This run uses the IHP SG13G2 PDK with a modified .lib file. The gates' delay, capacitance and power values were changed, so the results differ from those of the original IHP SG13G2. The other PDK files (.lef, .gds, wire RC) are unchanged.

### config.mk
export PLATFORM = ihp-sg13g2
export DESIGN_NAME = fetch_ctrl
export DESIGN_NICKNAME = d
export VERILOG_FILES = /design/src/rtl/fetch_ctrl.sv
export SDC_FILE = /design/constraint.sdc
export NUM_CORES = 1
export LEC_CHECK = 0
export ABC_AREA = 1
export ABC_CLOCK_PERIOD_IN_PS = 1500
export BUFFER_PORTS_ARGS = -buffer_cell sg13g2_buf_4
export CAP_MARGIN = 5
export CORE_MARGIN = 20
export CORE_UTILIZATION = 52
export DETAILED_ROUTE_END_ITERATION = 10
export GPL_ROUTABILITY_DRIVEN = 0
export LIB_FILES = /design/modified/sg13g2_stdcell_typ_1p20V_25C.lib
export PLACE_DENSITY = 0.79
export SYNTH_ARGS = -nofsm -noshare
export SYNTH_HDL_FRONTEND = slang
export SYNTH_SLANG_ARGS = --single-unit
### constraint.sdc
create_clock -name clk -period 1.5 [get_ports clk]
set_input_delay 0.075 -clock clk [delete_from_list [all_inputs] [get_ports clk]]
set_output_delay 0.075 -clock clk [all_outputs]
set_load 0.02 [all_outputs]
### src/rtl/fetch_ctrl.sv
// -----------------------------------------------------------------------------
// fetch_ctrl
//
// IF-stage sequencer for the RV32I pipeline. Picks at most one next-PC source
// per cycle (trap beats branch/jump), drives redirect_valid/redirect_pc into
// if_stage, defers redirects across ID hazard stalls and raises squash to kill
// the wrong-path instruction held in IF/ID.
//
// Every output is registered. A request sampled at posedge N shows up as
// redirect_valid in cycle N+1.
//
// Parameters
//   RESET_PC       boot PC issued as the first redirect after reset
//   SQUASH_CYCLES  squash duration per redirect, legal 1..3
//
// Ports
//   clk             in   1   clock, all state updates on posedge
//   reset           in   1   synchronous, active-high
//   trap_req        in   1   trap/exception redirect request (highest priority)
//   trap_pc         in   32  trap vector target
//   br_req          in   1   taken branch/jump resolved in EX
//   br_pc           in   32  branch/jump target
//   stall           in   1   ID hazard stall, freezes fetch
//   redirect_valid  out  1   if_stage loads redirect_pc at the next posedge
//   redirect_pc     out  32  redirect target, bits [1:0] forced to zero
//   pc_hold         out  1   if_stage holds PC and IF/ID this cycle
//   squash          out  1   kill the instruction currently in IF/ID
//   misalign        out  1   pulses with redirect_valid if target[1:0] != 0
//
// Optional build macro FETCH_CTRL_PERF_EN adds:
//   perf_redirects  out  32  count of redirect_valid pulses (boot included)
//   perf_squashed   out  32  count of cycles with squash high
// -----------------------------------------------------------------------------
module fetch_ctrl #(
   parameter logic [31:0] RESET_PC      = 32'h0000_0000,
   parameter int          SQUASH_CYCLES = 2
) (
   input  logic        clk,
   input  logic        reset,
   input  logic        trap_req,
   input  logic [31:0] trap_pc,
   input  logic        br_req,
   input  logic [31:0] br_pc,
   input  logic        stall,
   output logic        redirect_valid,
   output logic [31:0] redirect_pc,
   output logic        pc_hold,
   output logic        squash,
`ifdef FETCH_CTRL_PERF_EN
   output logic        misalign,
   output logic [31:0] perf_redirects,
   output logic [31:0] perf_squashed
`else
   output logic        misalign
`endif
);

   typedef enum logic [1:0] {
      ST_BOOT,
      ST_RUN,
      ST_PEND,
      ST_SQUASH
   } state_t;

   // Counter is loaded with the number of squash cycles still to come after
   // the redirect cycle itself, so 0 means "this is the last squash cycle".
   localparam logic [1:0] SQ_LOAD = 2'(SQUASH_CYCLES - 1);

   state_t      state_reg,          state_next;
   logic [31:0] pend_pc_reg,        pend_pc_next;
   logic [1:0]  sq_cnt_reg,         sq_cnt_next;
   logic        redirect_valid_reg, redirect_valid_next;
   logic [31:0] redirect_pc_reg,    redirect_pc_next;
   logic        pc_hold_reg,        pc_hold_next;
   logic        squash_reg,         squash_next;
   logic        misalign_reg,       misalign_next;

   // Common redirect launch shared by RUN, PEND and SQUASH.
   logic        issue;
   logic [31:0] issue_pc;

   always_ff @(posedge clk) begin
      if (reset) begin
         state_reg          <= ST_BOOT;
         pend_pc_reg        <= 32'h0;
         sq_cnt_reg         <= 2'd0;
         redirect_valid_reg <= 1'b0;
         redirect_pc_reg    <= RESET_PC;
         pc_hold_reg        <= 1'b1;
         squash_reg         <= 1'b0;
         misalign_reg       <= 1'b0;
      end else begin
         state_reg          <= state_next;
         pend_pc_reg        <= pend_pc_next;
         sq_cnt_reg         <= sq_cnt_next;
         redirect_valid_reg <= redirect_valid_next;
         redirect_pc_reg    <= redirect_pc_next;
         pc_hold_reg        <= pc_hold_next;
         squash_reg         <= squash_next;
         misalign_reg       <= misalign_next;
      end
   end

   always_comb begin
      state_next          = state_reg;
      pend_pc_next        = pend_pc_reg;
      sq_cnt_next         = sq_cnt_reg;
      redirect_valid_next = 1'b0;
      redirect_pc_next    = redirect_pc_reg;
      pc_hold_next        = stall;
      squash_next         = 1'b0;
      misalign_next       = 1'b0;
      issue               = 1'b0;
      issue_pc            = trap_pc;

      case (state_reg)
         ST_BOOT: begin
            // Requests arriving in this cycle are intentionally dropped.
            redirect_valid_next = 1'b1;
            redirect_pc_next    = RESET_PC;
            pc_hold_next        = 1'b0;
            state_next          = ST_RUN;
         end

         ST_RUN: begin
            if (trap_req || br_req) begin
               if (stall) begin
                  pend_pc_next = trap_req ? trap_pc : br_pc;
                  pc_hold_next = 1'b1;
                  state_next   = ST_PEND;
               end else begin
                  issue    = 1'b1;
                  issue_pc = trap_req ? trap_pc : br_pc;
               end
            end
         end

         ST_PEND: begin
            // A late trap replaces the deferred branch; branches are ignored.
            if (trap_req) begin
               pend_pc_next = trap_pc;
            end
            if (!stall) begin
               issue    = 1'b1;
               issue_pc = trap_req ? trap_pc : pend_pc_reg;
            end else begin
               pc_hold_next = 1'b1;
            end
         end

         ST_SQUASH: begin
            // Branches here are wrong-path; only a trap can restart the window.
            if (trap_req) begin
               issue    = 1'b1;
               issue_pc = trap_pc;
            end else if (sq_cnt_reg == 2'd0) begin
               state_next = ST_RUN;
            end else begin
               sq_cnt_next = sq_cnt_reg - 2'd1;
               squash_next = 1'b1;
            end
         end

         default: begin
            state_next = ST_BOOT;
         end
      endcase

      if (issue) begin
         redirect_valid_next = 1'b1;
         redirect_pc_next    = {issue_pc[31:2], 2'b00};
         misalign_next       = (issue_pc[1:0] != 2'b00);
         pc_hold_next        = 1'b0;
         squash_next         = 1'b1;
         sq_cnt_next         = SQ_LOAD;
         state_next          = ST_SQUASH;
      end
   end

   assign redirect_valid = redirect_valid_reg;
   assign redirect_pc    = redirect_pc_reg;
   assign pc_hold        = pc_hold_reg;
   assign squash         = squash_reg;
   assign misalign       = misalign_reg;

`ifdef FETCH_CTRL_PERF_EN
   logic [31:0] perf_redirects_reg;
   logic [31:0] perf_squashed_reg;

   // Counters follow the registered outputs, so they trail them by one cycle.
   always_ff @(posedge clk) begin
      if (reset) begin
         perf_redirects_reg <= 32'h0;
         perf_squashed_reg  <= 32'h0;
      end else begin
         perf_redirects_reg <= perf_redirects_reg + {31'h0, redirect_valid_reg};
         perf_squashed_reg  <= perf_squashed_reg + {31'h0, squash_reg};
      end
   end

   assign perf_redirects = perf_redirects_reg;
   assign perf_squashed  = perf_squashed_reg;
`endif

endmodule
### ihp-sg13g2_excerpts/config.mk
# Some lines of ihp-sg13g2/config.mk
# A value set with ?= is a default, which the design's own settings replace.
export DONT_USE_CELLS += \
sg13g2_lgcp_1 \
sg13g2_sighold \
sg13g2_slgcp_1 \
sg13g2_dfrbp_2
export CORE_MARGIN ?= 17.5
export PLACE_DENSITY ?= 0.65
export MIN_ROUTING_LAYER    ?= Metal2
export MAX_ROUTING_LAYER    ?= Metal5
### ihp-sg13g2_excerpts/tech.lef
# Some lines of ihp-sg13g2/lef/sg13g2_tech.lef
LAYER Metal1
  TYPE ROUTING ;
  DIRECTION HORIZONTAL ;
  PITCH 0.42 ;
  WIDTH 0.16 ;
END Metal1
LAYER Metal2
  TYPE ROUTING ;
  DIRECTION VERTICAL ;
  PITCH 0.48 ;
  WIDTH 0.20 ;
END Metal2
LAYER Metal3
  TYPE ROUTING ;
  DIRECTION HORIZONTAL ;
  PITCH 0.42 ;
  WIDTH 0.20 ;
END Metal3
LAYER Metal4
  TYPE ROUTING ;
  DIRECTION VERTICAL ;
  PITCH 0.48 ;
  WIDTH 0.20 ;
END Metal4
LAYER Metal5
  TYPE ROUTING ;
  DIRECTION HORIZONTAL ;
  PITCH 0.42 ;
  WIDTH 0.20 ;
END Metal5
# Some lines of ihp-sg13g2/lef/sg13g2_stdcell.lef
SITE CoreSite
  CLASS CORE ;
  SIZE 0.48 BY 3.78 ;
END CoreSite
### ihp-sg13g2_excerpts/setRC.tcl
# Some lines of ihp-sg13g2/setRC.tcl
# kohm/um and pF/um, for estimates until the routed wires are extracted.
set_layer_rc -layer Metal2 -resistance 2.53519E-03 -capacitance 1.69121E-04
set_layer_rc -layer Metal3 -resistance 1.54329E-03 -capacitance 1.82832E-04
set_layer_rc -layer Metal4 -resistance 6.31424E-04 -capacitance 1.66454E-04
set_layer_rc -layer Metal5 -resistance 6.84051E-04 -capacitance 8.57431E-05
set_wire_rc -signal -resistance 2.07259E-03 -capacitance 1.73072E-04
set_wire_rc -clock -resistance 2.48603E-03 -capacitance 1.44812E-04
### ihp-sg13g2_excerpts/modified/cells.lib
/* modified .lib (not the original values) */
/* Excerpt of the modified library that the flow read. Cells: for some kinds of gate, the type with
   the most total area after synthesis (run 1). It also covers part of the worst setup path after
   synthesis (run 1). Delay tables are given for some arcs of that path, cut to the rows and columns
   near its slews and loads. Where several tables fit an arc's edges, the slowest sets its delay;
   tables that set no delay on this path are left out. Further tables are examples, with their first
   few index points only. Other cells, attributes and tables are omitted. */
/* /design/modified/sg13g2_stdcell_typ_1p20V_25C.lib (modified) */
library (sg13g2_stdcell_typ_1p20V_25C) {
  delay_model : table_lookup;
  capacitive_load_unit (1,pf);
  leakage_power_unit : "1pW";
  time_unit : "1ns";
  voltage_unit : "1V";
  nom_voltage : 1.2;
  power_lut_template (POWER_7x7ds1) {
    variable_1 : input_transition_time;
    variable_2 : total_output_net_capacitance;
  }
  lu_table_template (TIMING_DELAY_7x7ds1) {
    variable_1 : input_net_transition;
    variable_2 : total_output_net_capacitance;
  }
  power_lut_template (passive_POWER_7x1ds1) {
    variable_1 : input_transition_time;
  }
  cell (sg13g2_a21oi_1) {
    area : 9.072;
    cell_leakage_power : 217.506;
    pin (Y) {
      direction : "output";
      function : "!((A1*A2)+B1)";
      timing () {
        related_pin : "A1";
        timing_sense : negative_unate;
        timing_type : combinational;
        cell_rise (TIMING_DELAY_7x7ds1) {
          index_1 ("0.0186, 0.0966");
          index_2 ("0.001, 0.0234");
          values ( \
            "0.0811546, 0.309156", \
            "0.125681, 0.36531" \
          );
        }
      }
    }
    pin (A1) {
      direction : "input";
      capacitance : 0.00298378;
      rise_capacitance : 0.00295606;
      fall_capacitance : 0.0030115;
    }
    pin (A2) {
      direction : "input";
      capacitance : 0.003019;
      rise_capacitance : 0.00306486;
      fall_capacitance : 0.00297313;
    }
    pin (B1) {
      direction : "input";
      capacitance : 0.00284951;
      rise_capacitance : 0.00291931;
      fall_capacitance : 0.00277971;
    }
  }
  cell (sg13g2_and3_1) {
    area : 12.7008;
    cell_leakage_power : 231.726;
    pin (X) {
      direction : "output";
      function : "(A*B*C)";
      timing () {
        related_pin : "A";
        timing_sense : positive_unate;
        timing_type : combinational;
        cell_rise (TIMING_DELAY_7x7ds1) {
          index_1 ("0.0186, 0.0966, 0.174");
          index_2 ("0.001, 0.0234, 0.039");
          values ( \
            "0.101587, 0.187024, 0.236702", \
            "0.137521, 0.223534, 0.273538", \
            "0.163679, 0.251427, 0.301456" \
          );
        }
      }
    }
    pin (A) {
      direction : "input";
      capacitance : 0.00284001;
      rise_capacitance : 0.00283203;
      fall_capacitance : 0.00284797;
    }
    pin (B) {
      direction : "input";
      capacitance : 0.00281614;
      rise_capacitance : 0.00286331;
      fall_capacitance : 0.00276896;
    }
    pin (C) {
      direction : "input";
      capacitance : 0.00282518;
      rise_capacitance : 0.0028858;
      fall_capacitance : 0.00276455;
    }
  }
  cell (sg13g2_buf_1) {
    area : 7.2576;
    cell_leakage_power : 151.134;
    pin (X) {
      direction : "output";
      function : "A";
    }
    pin (A) {
      direction : "input";
      capacitance : 0.00239919;
      rise_capacitance : 0.00243029;
      fall_capacitance : 0.00236809;
    }
  }
  cell (sg13g2_buf_4) {
    area : 14.5152;
    pin (X) {
      direction : "output";
      function : "A";
      timing () {
        related_pin : "A";
        timing_sense : positive_unate;
        timing_type : combinational;
        cell_fall (TIMING_DELAY_7x7ds1) {
          index_1 ("0.0186, 0.0966, 0.174");
          index_2 ("0.001, 0.0936");
          values ( \
            "0.0736846, 0.149442", \
            "0.117817, 0.194765", \
            "0.14694, 0.226349" \
          );
        }
      }
    }
    pin (A) {
      direction : "input";
      capacitance : 0.00392428;
      rise_capacitance : 0.00409075;
      fall_capacitance : 0.00375782;
    }
  }
  cell (sg13g2_dfrbpq_1) {
    area : 48.9888;
    cell_leakage_power : 857.667;
    pin (Q) {
      direction : "output";
      function : "IQ";
      timing () {
        related_pin : "CLK";
        timing_sense : non_unate;
        timing_type : rising_edge;
        cell_rise (TIMING_DELAY_7x7ds1) {
          index_1 ("0.0186, 0.0966, 0.174");
          index_2 ("0.001, 0.0234");
          values ( \
            "0.271983, 0.385507", \
            "0.337356, 0.451881", \
            "0.38202, 0.496335" \
          );
        }
      }
    }
    pin (CLK) {
      direction : "input";
      capacitance : 0.0026035;
      rise_capacitance : 0.00279119;
      fall_capacitance : 0.00238453;
      internal_power () {
        rise_power (passive_POWER_7x1ds1) {
          index_1 ("0.0186, 0.0966, 0.174");
          values ( \
            "0.0159074, 0.0153511, 0.0153891" \
          );
        }
      }
    }
    pin (D) {
      direction : "input";
      capacitance : 0.00133444;
      rise_capacitance : 0.00132496;
      fall_capacitance : 0.00134394;
    }
    pin (RESET_B) {
      direction : "input";
      capacitance : 0.00478146;
      rise_capacitance : 0.00479079;
      fall_capacitance : 0.00477368;
    }
    ff (IQ,IQN) {
      clear : "RESET_B'";
      clocked_on : "CLK";
      next_state : "D";
    }
  }
  cell (sg13g2_inv_1) {
    area : 5.4432;
    cell_leakage_power : 129.157;
    pin (Y) {
      direction : "output";
      function : "!(A)";
      internal_power () {
        related_pin : "A";
        rise_power (POWER_7x7ds1) {
          index_1 ("0.0186, 0.0966");
          index_2 ("0.001, 0.0234, 0.039");
          values ( \
            "0.00211053, 0.00271402, 0.00270572", \
            "0.00210991, 0.00237808, 0.00248464" \
          );
        }
      }
    }
    pin (A) {
      direction : "input";
      capacitance : 0.00295347;
      rise_capacitance : 0.00300678;
      fall_capacitance : 0.00290018;
    }
  }
  cell (sg13g2_inv_8) {
    area : 18.144;
    pin (Y) {
      direction : "output";
      function : "!(A)";
      timing () {
        related_pin : "A";
        timing_sense : negative_unate;
        timing_type : combinational;
        cell_rise (TIMING_DELAY_7x7ds1) {
          index_1 ("0.0186, 0.0966, 0.174");
          index_2 ("0.001, 0.1872, 0.312");
          values ( \
            "0.0213945, 0.110863, 0.167785", \
            "0.039365, 0.16639, 0.225615", \
            "0.0479503, 0.210469, 0.276572" \
          );
        }
      }
    }
    pin (A) {
      direction : "input";
      capacitance : 0.0231242;
      rise_capacitance : 0.0235377;
      fall_capacitance : 0.0227108;
    }
  }
  cell (sg13g2_nand3_1) {
    area : 9.072;
    pin (Y) {
      direction : "output";
      function : "!(A*B*C)";
      timing () {
        related_pin : "A";
        timing_sense : negative_unate;
        timing_type : combinational;
        cell_fall (TIMING_DELAY_7x7ds1) {
          index_1 ("0.0186, 0.0966");
          index_2 ("0.001, 0.0234");
          values ( \
            "0.0720445, 0.295599", \
            "0.11385, 0.356013" \
          );
        }
      }
    }
    pin (A) {
      direction : "input";
      capacitance : 0.00279338;
      rise_capacitance : 0.00282827;
      fall_capacitance : 0.00275849;
    }
    pin (B) {
      direction : "input";
      capacitance : 0.00291921;
      rise_capacitance : 0.00302146;
      fall_capacitance : 0.00281695;
    }
    pin (C) {
      direction : "input";
      capacitance : 0.00288979;
      rise_capacitance : 0.00300724;
      fall_capacitance : 0.00277235;
    }
  }
  cell (sg13g2_nand3b_1) {
    area : 12.7008;
    cell_leakage_power : 368.596;
    pin (Y) {
      direction : "output";
      function : "!(!A_N*B*C)";
    }
    pin (A_N) {
      direction : "input";
      capacitance : 0.00215588;
      rise_capacitance : 0.00218494;
      fall_capacitance : 0.00212681;
    }
    pin (B) {
      direction : "input";
      capacitance : 0.0028839;
      rise_capacitance : 0.00298643;
      fall_capacitance : 0.00278136;
    }
    pin (C) {
      direction : "input";
      capacitance : 0.00290014;
      rise_capacitance : 0.00301782;
      fall_capacitance : 0.00278247;
    }
  }
  cell (sg13g2_nor2_1) {
    area : 7.2576;
    cell_leakage_power : 189.895;
    pin (Y) {
      direction : "output";
      function : "!(A+B)";
      timing () {
        related_pin : "B";
        timing_sense : negative_unate;
        timing_type : combinational;
        cell_fall (TIMING_DELAY_7x7ds1) {
          index_1 ("0.0186, 0.0966, 0.174");
          index_2 ("0.001, 0.0234");
          values ( \
            "0.0228162, 0.0766902", \
            "0.0449244, 0.124572", \
            "0.0567253, 0.160323" \
          );
        }
      }
      internal_power () {
        related_pin : "B";
        rise_power (POWER_7x7ds1) {
          index_1 ("0.0186, 0.0966");
          index_2 ("0.001, 0.0234");
          values ( \
            "0.00210409, 0.00249764", \
            "0.00202551, 0.00225905" \
          );
        }
      }
    }
    pin (A) {
      direction : "input";
      capacitance : 0.00304068;
      rise_capacitance : 0.00301218;
      fall_capacitance : 0.00306918;
    }
    pin (B) {
      direction : "input";
      capacitance : 0.00291906;
      rise_capacitance : 0.00299277;
      fall_capacitance : 0.00284534;
    }
  }
  cell (sg13g2_o21ai_1) {
    area : 9.072;
    cell_leakage_power : 298.87;
    pin (Y) {
      direction : "output";
      function : "!((A1+A2)*B1)";
      timing () {
        related_pin : "B1";
        timing_sense : negative_unate;
        timing_type : combinational;
        when : "(!A1 * A2)";
        cell_fall (TIMING_DELAY_7x7ds1) {
          index_1 ("0.0966, 0.174");
          index_2 ("0.001, 0.0234");
          values ( \
            "0.0528583, 0.169852", \
            "0.0642272, 0.204618" \
          );
        }
      }
    }
    pin (A1) {
      direction : "input";
      capacitance : 0.00414701;
      rise_capacitance : 0.00426094;
      fall_capacitance : 0.00403307;
    }
    pin (A2) {
      direction : "input";
      capacitance : 0.00410894;
      rise_capacitance : 0.00433887;
      fall_capacitance : 0.003879;
    }
    pin (B1) {
      direction : "input";
      capacitance : 0.00394784;
      rise_capacitance : 0.00405853;
      fall_capacitance : 0.00383716;
    }
  }
  cell (sg13g2_tiehi) {
    area : 7.2576;
    cell_leakage_power : 139.359;
    pin (L_HI) {
      direction : "output";
      function : "1";
    }
  }
}
The following results are with the modified .lib, not the original.
# Cells and area after synthesis (run 1), for the excerpt's cell types
# synth_cells_by_type
cell	count	total_area_um2
dfrbpq_1	70	3429.2
nor2_1	317	2300.7
inv_1	133	723.9
o21ai_1	53	480.8
and3_1	17	215.9
buf_1	23	166.9
buf_4	7	101.6
nand3b_1	4	50.8
a21oi_1	4	36.3
nand3_1	3	27.2
inv_8	1	18.1
tiehi	1	7.3
other types (12)	205	2168.2
total	838	9727.0

# Cell delays on the worst setup path before layout (run 1)
# No wires, ideal clock.
# synth_path_start
path_type	register -> register
launch_clk_at_ns	0.0000
# synth_arcs
cell	pins	edge_in_out	input_slew_ns	output_load_pF	cell_delay_ns
dfrbpq_1	CLK to Q	rise to rise	0.0000	0.0177	0.3409
inv_2	A to Y	rise to fall	0.1414	0.0089	0.0735
nor2_1	B to Y	fall to rise	0.0520	0.0112	0.1120
o21ai_1	B1 to Y	rise to fall	0.1203	0.0027	0.0659
buf_2	A to X	fall to fall	0.0483	0.0136	0.1086
nor2_2	B to Y	fall to rise	0.0412	0.0060	0.0551
nor2_1	B to Y	rise to fall	0.0484	0.0038	0.0391
buf_4	A to X	fall to fall	0.0329	0.0486	0.1208
inv_8	A to Y	fall to rise	0.0605	0.0609	0.0663
buf_8	A to X	rise to rise	0.0588	0.0283	0.1016
nand3_1	A to Y	rise to fall	0.0346	0.0022	0.0932
nor2b_1	B_N to Y	fall to fall	0.0818	0.0013	0.0903
# synth_capture
arrival_time_ns	1.2674
t_required_ns	1.2930
slack_ns	0.0256

The following results are with the modified .lib, not the original.
==> summary.txt, run 1 <==
Detailed routing
  – Antenna-violating nets left: 0
  – Via Count: 5718
  – DR WL/cell: 21.00 µm
  – Mean number of vias per cell: 5.124
  – Drt first pass iters: 5
  – DRC Markers: 0
  – Drt total wl: 23.43 mm
  – 1st-iter DRT viols: 271

Worst setup path
  – Worst EP required: 1.72 ns
  – Worst path top cell family by delay: simple AND/OR/NAND/NOR gates
  – Launch point of the worst reg-to-reg path: state_reg[1]
  – Setup crit end kind: register
  – Max incr delay on CP: ~0.36 ns
  – RR Endpoint: redirect_pc[31]
  – Arrival time worst endpoint: 1.83 ns
  – Critical path launch point type: register
  – Critical path cell sequence: buf_2 -> nor2_2 -> o21ai_1 -> buf_2 -> nor3_1 -> nor2_1 -> nor2b_1 -> nor2_1 -> nor2_1 -> inv_1
  – R2R cell count: 10
  – Critical path fanouts, max: 7
  – Top cell by count, worst path: nor2_1
  – CP Class: register to register
  – Highest-delay cell along the critical path: dfrbpq_2
  – R2R setup slack: -0.11 ns
  – Critical path buffers and inverters: 3

Floorplanning
  – Die H: about 180 µm
  – Tapcell Cnt: 0
  – Starting Density: roughly 54%
  – Num ports: between 100 and 150
  – Die area: 31250 µm²
  – Rows: 35
  – Die Wd: about 180 µm
  – Core Region: around 18000 µm²

STA
  – Max-fanout violation count: 1
  – Final Hold Vio Count: 0
  – Worst Tran Pin Value: 0.3049 ns
  – Setup Viol. Count Final: 50
  – Clock Skew: roughly 0.004 ns
  – RSZ-0062 raised after global routing: true
  – Fin crit period: approximately 1.6 ns
  – Max frequency: approximately 620 MHz
  – Fin crit share: 107.4%
  – Relative max-transition margin: 87.84%
  – Final Slew Violations: 0
  – Setup ws final: -0.1110 ns

Cells and area
  – Layout area overhead: 41.47%
  – Max FFs per register: 32
  – Final cell count without fillers: 1116
  – Final net count: between 1000 and 1500
  – Antenna diode instance count: 0
  – Ratio of cells with drive above 1 in the final layout: 28.49%

Min path
  – Hold crit path type: input port to register
  – Hold Path Origin: stall
  – Hold Path Cell Cnt: 3
  – Worst hold endpoint: pc_hold

Yosys
  – Area leader, netlist: dfrbpq_1
  – Yosys top cell area share: 35.25%
  – Syn avg cell area: 11.61 µm²
  – Synth Warn #: 1
  – Sequential area share after synthesis: 35.25%
  – Syn Inst Count: 838
  – Post-synth cell types: 24
  – Synthesized flop and latch total: 70
  – Mapped Area: approximately 10000 µm²
  – Synth top area cells: dfrbpq_1 35%, nor2_1 24%, inv_1 7.4%

Power and ir drop
  – Total Power: between 0.008 and 0.009 W
  – Pwr Density: 603.6 nW/µm²
  – P_leak: 752.1 nW
  – Max IR drop VDD: 12.69 mV

Clock network
  – CTS Root Cell: buf_4
  – Clock Sinks: 70
  – Max Root-Sink Buffers: 2
  – CTS tree: done
  – H-tree depth: 4
  – Worst-skew pair later-pin latency: 0.41 ns
  – Worst-path clk slew: 0.04 ns
  – Num CTS Buffers: 17

GRT
  – Grt total ovfl: 0
  – Initial antenna violation count: 0
  – GRT Overall Usage: 9.909%
  – First-pass GRT wire length: 35.73 mm
  – Vias in the first global route: 5881
  – Largest net degree at the start of global routing: 17

Status
  – Failing checks: max-fanout violations, negative setup slack
  – Status: finished, violations left

Placement
  – # port buffers: 102
  – DPL Wire Length: approximately 18 mm
  – Placed insts: 1076

Job
  – Number of max-cap violations: 0
==> cells in the mapped netlist <==
library cell / n
inv_4: 2
nor3_2: 30
buf_2: 16
nor3_1: 70
nand2_1: 2
nand3_1: 3
inv_8: 1
a21oi_1: 4
nor2_1: 317
buf_4: 7
tiehi: 1
buf_8: 6
o21ai_1: 53
inv_1: 133
tielo: 1
and3_1: 17
nor2b_1: 69
inv_2: 2
nand3b_1: 4
and2_1: 2
nor2_2: 4
nand2_2: 1
buf_1: 23
dfrbpq_1: 70
==> layout make-up <==
cell class | instances | area, µm²
fillers | 856 | 4275
clock buffers | 27 | 482.6
inverters | 138 | 798.3
repair buffers | 233 | 3211
flip-flops and latches | 70 | 3433
tie cells | 72 | 522.5
multi-input cells | 576 | 5313
==> cells by family (layout without fill, tap and decap cells) <==
kind of cell	count (synthesis)	after routing	share of synthesized area, %
and+or+nand+nor	519	519	45.57
other	2	72	0.1492
AOI/OAI and AO/OA	57	57	5.316
DFF	70	70	35.25
buffers and inverters	190	398	13.71
==> routing by layer <==
metal	wire length [µm]	vias to the layer above	share of wire, %	track usage, %
Metal3	10330	134	44	16.16
Metal4	831	0	3.5	0
Metal5	0	-	0	0
Metal1	-	3079	-	-
Metal2	12270	2505	52	24.43
==> stage by stage <==
step | setup TNS, ns | instance area (µm²) | hold WS [ns] | util [%] | setup slack (ns)
2_1_floorplan | 0 | 10240 | 0.2784 | - | 0.02558
3_3_place_gp | -3.276 | 12380 | 0.2726 | 68.66 | -0.1386
3_5_place_dp | -7.297 | 12390 | 0.2733 | 68.70 | -0.3278
4_1_cts | -0.7185 | 13310 | 0.01126 | 73.80 | -0.06618
5_1_grt | -6.731 | 13760 | 0.01305 | 76.30 | -0.1670
6_report | -2.212 | 13760 | 0.02107 | 76.30 | -0.1110
==> worst register-to-register path, delay by kind of cell (launching register included) <==
family / cells / stage delay, ns
AND/OR/NAND/NOR: 6 / 0.56
buffers and inverters: 3 / 0.39
AO/OA/AOI/OAI: 1 / 0.11
flip-flops: 1 / 0.36
==> report_power, final <==
group | switching [W] | total (W) | internal (W)
Combinational | 0.000980 | 0.00223 | 0.00125
Sequential | 0.0000901 | 0.00421 | 0.00412
Clock | 0.000553 | 0.00186 | 0.00131
==> worst max path at each step <==
| stage | startpoint | to | depth (start not counted) |
|---|---|---|---|
| final | state_reg[1] | redirect_pc[31] | 10 |
| after global routing | state_reg[1] | redirect_pc[20] | 12 |
| after CTS | state_reg[1] | redirect_pc[9] | 12 |
| after detailed placement | state_reg[1] | redirect_pc[21] | 13 |
| after global placement | state_reg[1] | redirect_pc[3] | 13 |
| after floorplan | state_reg[0] | pend_pc_reg[9] | 11 |
==> what timing repair did <==
| action | in CTS | in global routing |
|---|---|---|
| gates resized for setup | 71 | 68 |
| pin swaps | 32 | 27 |
| setup buffers | 5 | 7 |
| setup endpoints to repair | 62 | 65 |
| hold buffers | 1 | 0 |
| hold endpoints to repair | 1 | 0 |
==> cells in the final DEF (no fill, tap or decap) <==
master,netlist,final
buf_4,7,111
inv_8,1,1
nor3_2,30,57
dfrbpq_2,0,2
dlygate4sd3_1,0,1
and2_1,2,2
a21oi_1,4,4
nand2_1,2,2
buf_16,0,5
nor2_1,317,271
o21ai_1,53,53
nor2b_1,69,69
dfrbpq_1,70,68
and3_1,17,17
buf_2,16,37
nor2_2,4,50
nand3_1,3,3
nand3b_1,4,4
tiehi,1,70
buf_1,23,61
buf_8,6,45
tielo,1,2
inv_2,2,4
inv_4,2,5
nand2_2,1,1
nor3_1,70,43
inv_1,133,128
Note: power is estimated with default switching activity, not from simulation.
==> inputs of run 2 (changes only) <==
- ABC_CLOCK_PERIOD_IN_PS: 1500 -> 2029
- CORE_UTILIZATION: 52 -> 63
- PLACE_DENSITY: 0.79 -> 0.9
- clock period: 1.5 -> 2.03 ns (I/O delays scaled with it)
The following results are with the modified .lib, not the original.
==> summary.txt, run 2 (synthesis gave the netlist of run 1 again) <==
Detailed routing
  – Via Count: 5847
  – DRC Markers: 0
  – Routed length on Metal3: 9.438 mm
  – Drt first pass iters: 5
  – Drt total wl: 22.37 mm
  – Top Layer Used: Metal5
  – Antenna-violating nets left: 0
  – DR WL Metal4: 1.392 mm
  – 1st-iter DRT viols: a little over 400
  – DR WL/cell: approximately 21 µm
  – Mean number of vias per cell: 5.500
  – Metal2 wire length: 11.47 mm

GRT
  – First-pass GRT wire length: 35.70 mm
  – Initial antenna violation count: 0
  – GRT Overall Usage: 11.52%
  – Vias in the first global route: 5629
  – Grt total ovfl: 0
  – Largest net degree at the start of global routing: 17

Cells and area
  – Most frequent cells in the layout: 316 x nor2_1, 133 x inv_1, 104 x buf_4
  – Layout area overhead: 25.87%
  – Final net count: 1124
  – Finished Core Util: around four fifths
  – Antenna diode instance count: 0
  – Most common cell after layout, fill and taps aside: nor2_1
  – Ratio of cells with drive above 1 in the final layout: 16.84%
  – Max FFs per register: 32
  – Final cell count without fillers: 1063

STA
  – Final Hold Vio Count: 0
  – Setup ws final: 0.1321 ns
  – Max-fanout violation count: 1
  – Worst Tran Pin Value: around 0.27 ns
  – Fin crit share: 93.49%
  – Fin crit period: 1.898 ns
  – Clock Skew: 0.002507 ns
  – Final Slew Violations: 0
  – RSZ-0062 raised after global routing: true
  – Setup Viol. Count Final: 0
  – Relative max-transition margin: between 80 and 90%
  – Max frequency: 526.9 MHz

Power and ir drop
  – Max IR drop VDD: 7.176 mV
  – Pwr Density: between 400 and 500 nW/µm²
  – P_leak: 509.3 nW

Floorplanning
  – Starting Density: 64.93%
  – Rows: 32
  – Tapcell Cnt: 0
  – Die Wd: 164.3 µm
  – Num ports: 105
  – Core Region: roughly 15000 µm²
  – Die H: between 150 and 200 µm
  – Die area: 26980 µm²

Placement
  – DPL Wire Length: 18.16 mm
  – Place WS: 0.1473 ns
  – Placed insts: 1034
  – # port buffers: a little over 100

Worst setup path
  – RR Endpoint: redirect_pc[20]
  – Critical path launch point type: register
  – Launch point of the worst reg-to-reg path: state_reg[0]
  – CP Class: register to register
  – Worst EP required: 2.23 ns
  – R2R setup slack: 0.13 ns
  – Critical path fanouts, max: 8
  – Setup crit end kind: register
  – R2R cell count: 12
  – Arrival time worst endpoint: 2.10 ns

Clock network
  – H-tree depth: 4
  – Num CTS Buffers: 17
  – Worst-skew pair later-pin latency: a little over 0.4 ns
  – Max Root-Sink Buffers: 2
  – Clock Sinks: 70
  – CTS tree: done
  – Worst-path clk slew: 0.04 ns
  – CTS Root Cell: buf_4

Min path
  – Hold Path Origin: stall
  – Hold crit path type: input port to register
  – Hold Path Cell Cnt: 3
  – Worst hold endpoint: pc_hold

Job
  – Number of max-cap violations: 0

Status
  – Failing checks: max-fanout violations
  – Status: finished, violations left
## run 2: changes by cell type in the layout (fill, tap and decap cells not counted), sizes merged
cell,before,now
buf,259,206
## run 2: how the worst max path moves through the flow
stage	from	endpoint	depth (start not counted)
after floorplan	state_reg[0]	pend_pc_reg[9]	11
after global placement	state_reg[1]	pend_pc_reg[3]	8
after detailed placement	state_reg[0]	pend_pc_reg[13]	10
after CTS	state_reg[0]	pend_pc_reg[13]	10
after global routing	state_reg[1]	redirect_pc[13]	13
final	state_reg[0]	redirect_pc[20]	12
## run 2: where the power goes
part	internal, W	total (W)	switching (W)
Clock	0.000969	0.00139	0.000420
Combinational	0.000525	0.00115	0.000624
Sequential	0.00304	0.00311	0.0000687
Total	0.00454	0.00565	0.00111
## run 2: worst max-delay path, cell delays in order (launching register included)
cell	delay, ns
dfrbpq_1	0.42
inv_2	0.11
nor2_1	0.16
o21ai_1	0.12
buf_1	0.19
buf_1	0.22
nor3_1	0.14
nor2_1	0.07
inv_1	0.05
nor2_1	0.05
nor2_1	0.06
nor2_1	0.05
inv_1	0.06
## run 2: what timing repair did
action,in CTS,in global routing
endpoints found under the setup margin,0,13
setup buffers,0,1
resized for setup,0,5
hold buffers,1,0
endpoints found under the hold margin,2,0
## run 2: layout make-up
class | count | area, µm²
inverters | 138 | 778.4
flip-flops and latches | 70 | 3429
clock buffers | 27 | 482.6
multi-input cells | 576 | 4953
tie cells | 72 | 522.5
fillers | 653 | 2736
repair buffers | 180 | 2077
## run 2: metal layers
| layer | track usage, % | up-vias |
|---|---|---|
| Metal5 | 0 | - |
| Metal3 | 17.09 | 304 |
| Metal2 | 30.57 | 2575 |
| Metal4 | 0.01710 | 5 |
| Metal1 | - | 2963 |
## run 2: metrics by stage
stage | hold slack [ns] | setup TNS, ns | total power, W | cell area, µm²
after floorplan | 0.3049 | 0 | 0.003913 | 10240
after detailed placement | 0.3056 | 0 | 0.004261 | 11720
after CTS | 0.03743 | 0 | 0.005642 | 12220
after global routing | 0.05626 | -0.01296 | 0.005842 | 12240
after global placement | 0.3049 | 0 | 0.004208 | 11720
final | 0.06504 | 0 | 0.005651 | 12240
==> inputs of run 3 (changes only) <==
- BUFFER_PORTS_ARGS: -buffer_cell sg13g2_buf_4 -> -buffer_cell sg13g2_buf_2
The following results are with the modified .lib, not the original.
==> summary.txt, run 3 (synthesis gave the netlist of run 1 again) <==
Job
  – Number of max-cap violations: 0

Detailed routing
  – DRC Markers: 0
  – DR WL/cell: 19.62 µm
  – Via Count: 5436
  – Drt total wl: between 20 and 25 mm
  – Drt first pass iters: 4
  – Antenna-violating nets left: 0
  – 1st-iter DRT viols: 220
  – Mean number of vias per cell: 5.104

GRT
  – Initial antenna violation count: 0
  – First-pass GRT wire length: 33.24 mm
  – Vias in the first global route: 5494
  – Metal2 global-route usage: 27.72%
  – GRT Overall Usage: 10.74%
  – Grt total ovfl: 0
  – Metal3 Use GR: 16.52%
  – GR peak layer: Metal2
  – Metal4 Usage GRT: 0%
  – Largest net degree at the start of global routing: 17

Floorplanning
  – Num ports: roughly 110
  – Die Wd: 164.3 µm
  – Rows: 32
  – Die area: between 20000 and 30000 µm²
  – Die H: roughly 160 µm
  – Starting Density: between 60 and 70%
  – Tapcell Cnt: 0
  – Core Region: 14980 µm²

Worst setup path
  – Setup crit end kind: register
  – Worst EP required: 2.24 ns
  – Arrival time worst endpoint: about 2.1 ns
  – CP Class: register to register
  – Critical Path Start: state_reg[1]
  – R2R setup slack: around 0.12 ns
  – Critical path fanouts, max: 8
  – Launch point of the worst reg-to-reg path: state_reg[1]
  – Critical path launch point type: register

Cells and area
  – Finished Core Util: around four fifths
  – Final cell count without fillers: roughly 1100
  – Most common cell after layout, fill and taps aside: nor2_1
  – Most frequent cells in the layout: 316 x nor2_1, 133 x inv_1, 116 x buf_2, 73 x buf_1
  – Antenna diode instance count: 0
  – Max FFs per register: 32
  – Ratio of cells with drive above 1 in the final layout: 16.62%
  – Layout area overhead: 20.33%
  – Final net count: approximately 1100

Power and ir drop
  – Total Power: between 0.005 and 0.006 W
  – Max IR drop VDD: about 6.6 mV
  – P_leak: ~540 nW
  – Pwr Density: ~470 nW/µm²

STA
  – Fin crit share: 94.16%
  – Relative max-transition margin: 86.99%
  – Final Hold Vio Count: 0
  – Fin crit period: 1.911 ns
  – Setup Viol. Count Final: 0
  – Max-fanout violation count: 1
  – Clock Skew: approximately 0.0085 ns
  – Max frequency: 523.2 MHz
  – Worst Tran Pin Value: 0.3263 ns
  – RSZ-0062 raised after global routing: true
  – Final Slew Violations: 0

Clock network
  – Clock Sinks: 70
  – Worst-path clk slew: 0.05 ns
  – Max Root-Sink Buffers: 2
  – Num CTS Buffers: 17
  – CTS tree: done
  – CTS Root Cell: buf_4
  – H-tree depth: 4
  – Worst-skew pair later-pin latency: 0.42 ns

Placement
  – Placed insts: slightly above 1000
  – DPL Wire Length: around 17 mm
  – # port buffers: roughly 100

Min path
  – Hold crit path type: input port to register
  – Hold Path Origin: trap_pc[0]

Status
  – Failing checks: max-fanout violations
  – Status: finished, violations left
run 3: what timing repair did:
item,CTS,global route
resized for setup,0,2
setup buffers,0,1
endpoints found under the setup margin,0,16
hold buffers,1,0
endpoints found under the hold margin,2,0
run 3: layer usage:
layer,share of wire [%],vias up,wire length (µm)
Metal5,0,-,0
Metal4,3.7,0,767
Metal3,44,157,9148
Metal2,53,2315,10980
Metal1,-,2964,-
run 3: cell type report:
class | count | area, µm²
fill | 736 | 3275
inverter | 138 | 778.4
tie | 72 | 522.5
multi-input combinational | 576 | 4953
clock buffer | 27 | 482.6
sequential | 70 | 3431
timing repair buffer | 182 | 1537
run 3: path summary, 6_finish.rpt:
path,endpoint,depth (start not counted)
worst max-delay path,redirect_pc[27],13
worst min-delay path,misalign,5
worst max register to register,redirect_pc[27],13
worst min register to register,pend_pc_reg[29],2
run 3: critical path: stages (launching register included):
cell	delay, ns
dfrbpq_2	0.37
inv_4	0.06
nor2_2	0.14
inv_2	0.13
nor2_2	0.11
nor2_1	0.06
inv_1	0.10
buf_2	0.19
buf_1	0.13
nor2_1	0.04
nor2_1	0.12
nor2_1	0.09
nor2_1	0.11
inv_1	0.06
run 3: report_power, final:
group | internal (W) | switching [W]
registers | 0.00304 | 0.0000590
logic | 0.000445 | 0.000611
clock network | 0.000970 | 0.000406
total | 0.00446 | 0.00108
run 3: through the flow:
step | area (µm²) | TNS [ns] | worst slack [ns] | hold slack, ns
floorplan | 10240 | 0 | 0.5556 | 0.3049
global placement | 11190 | 0 | 0.2218 | 0.3152
detailed placement | 11190 | 0 | 0.1391 | 0.3183
CTS | 11690 | 0 | 0.1124 | 0.03319
global route | 11700 | -0.07753 | -0.03951 | 0.02399
finish | 11700 | 0 | 0.1186 | 0.04969
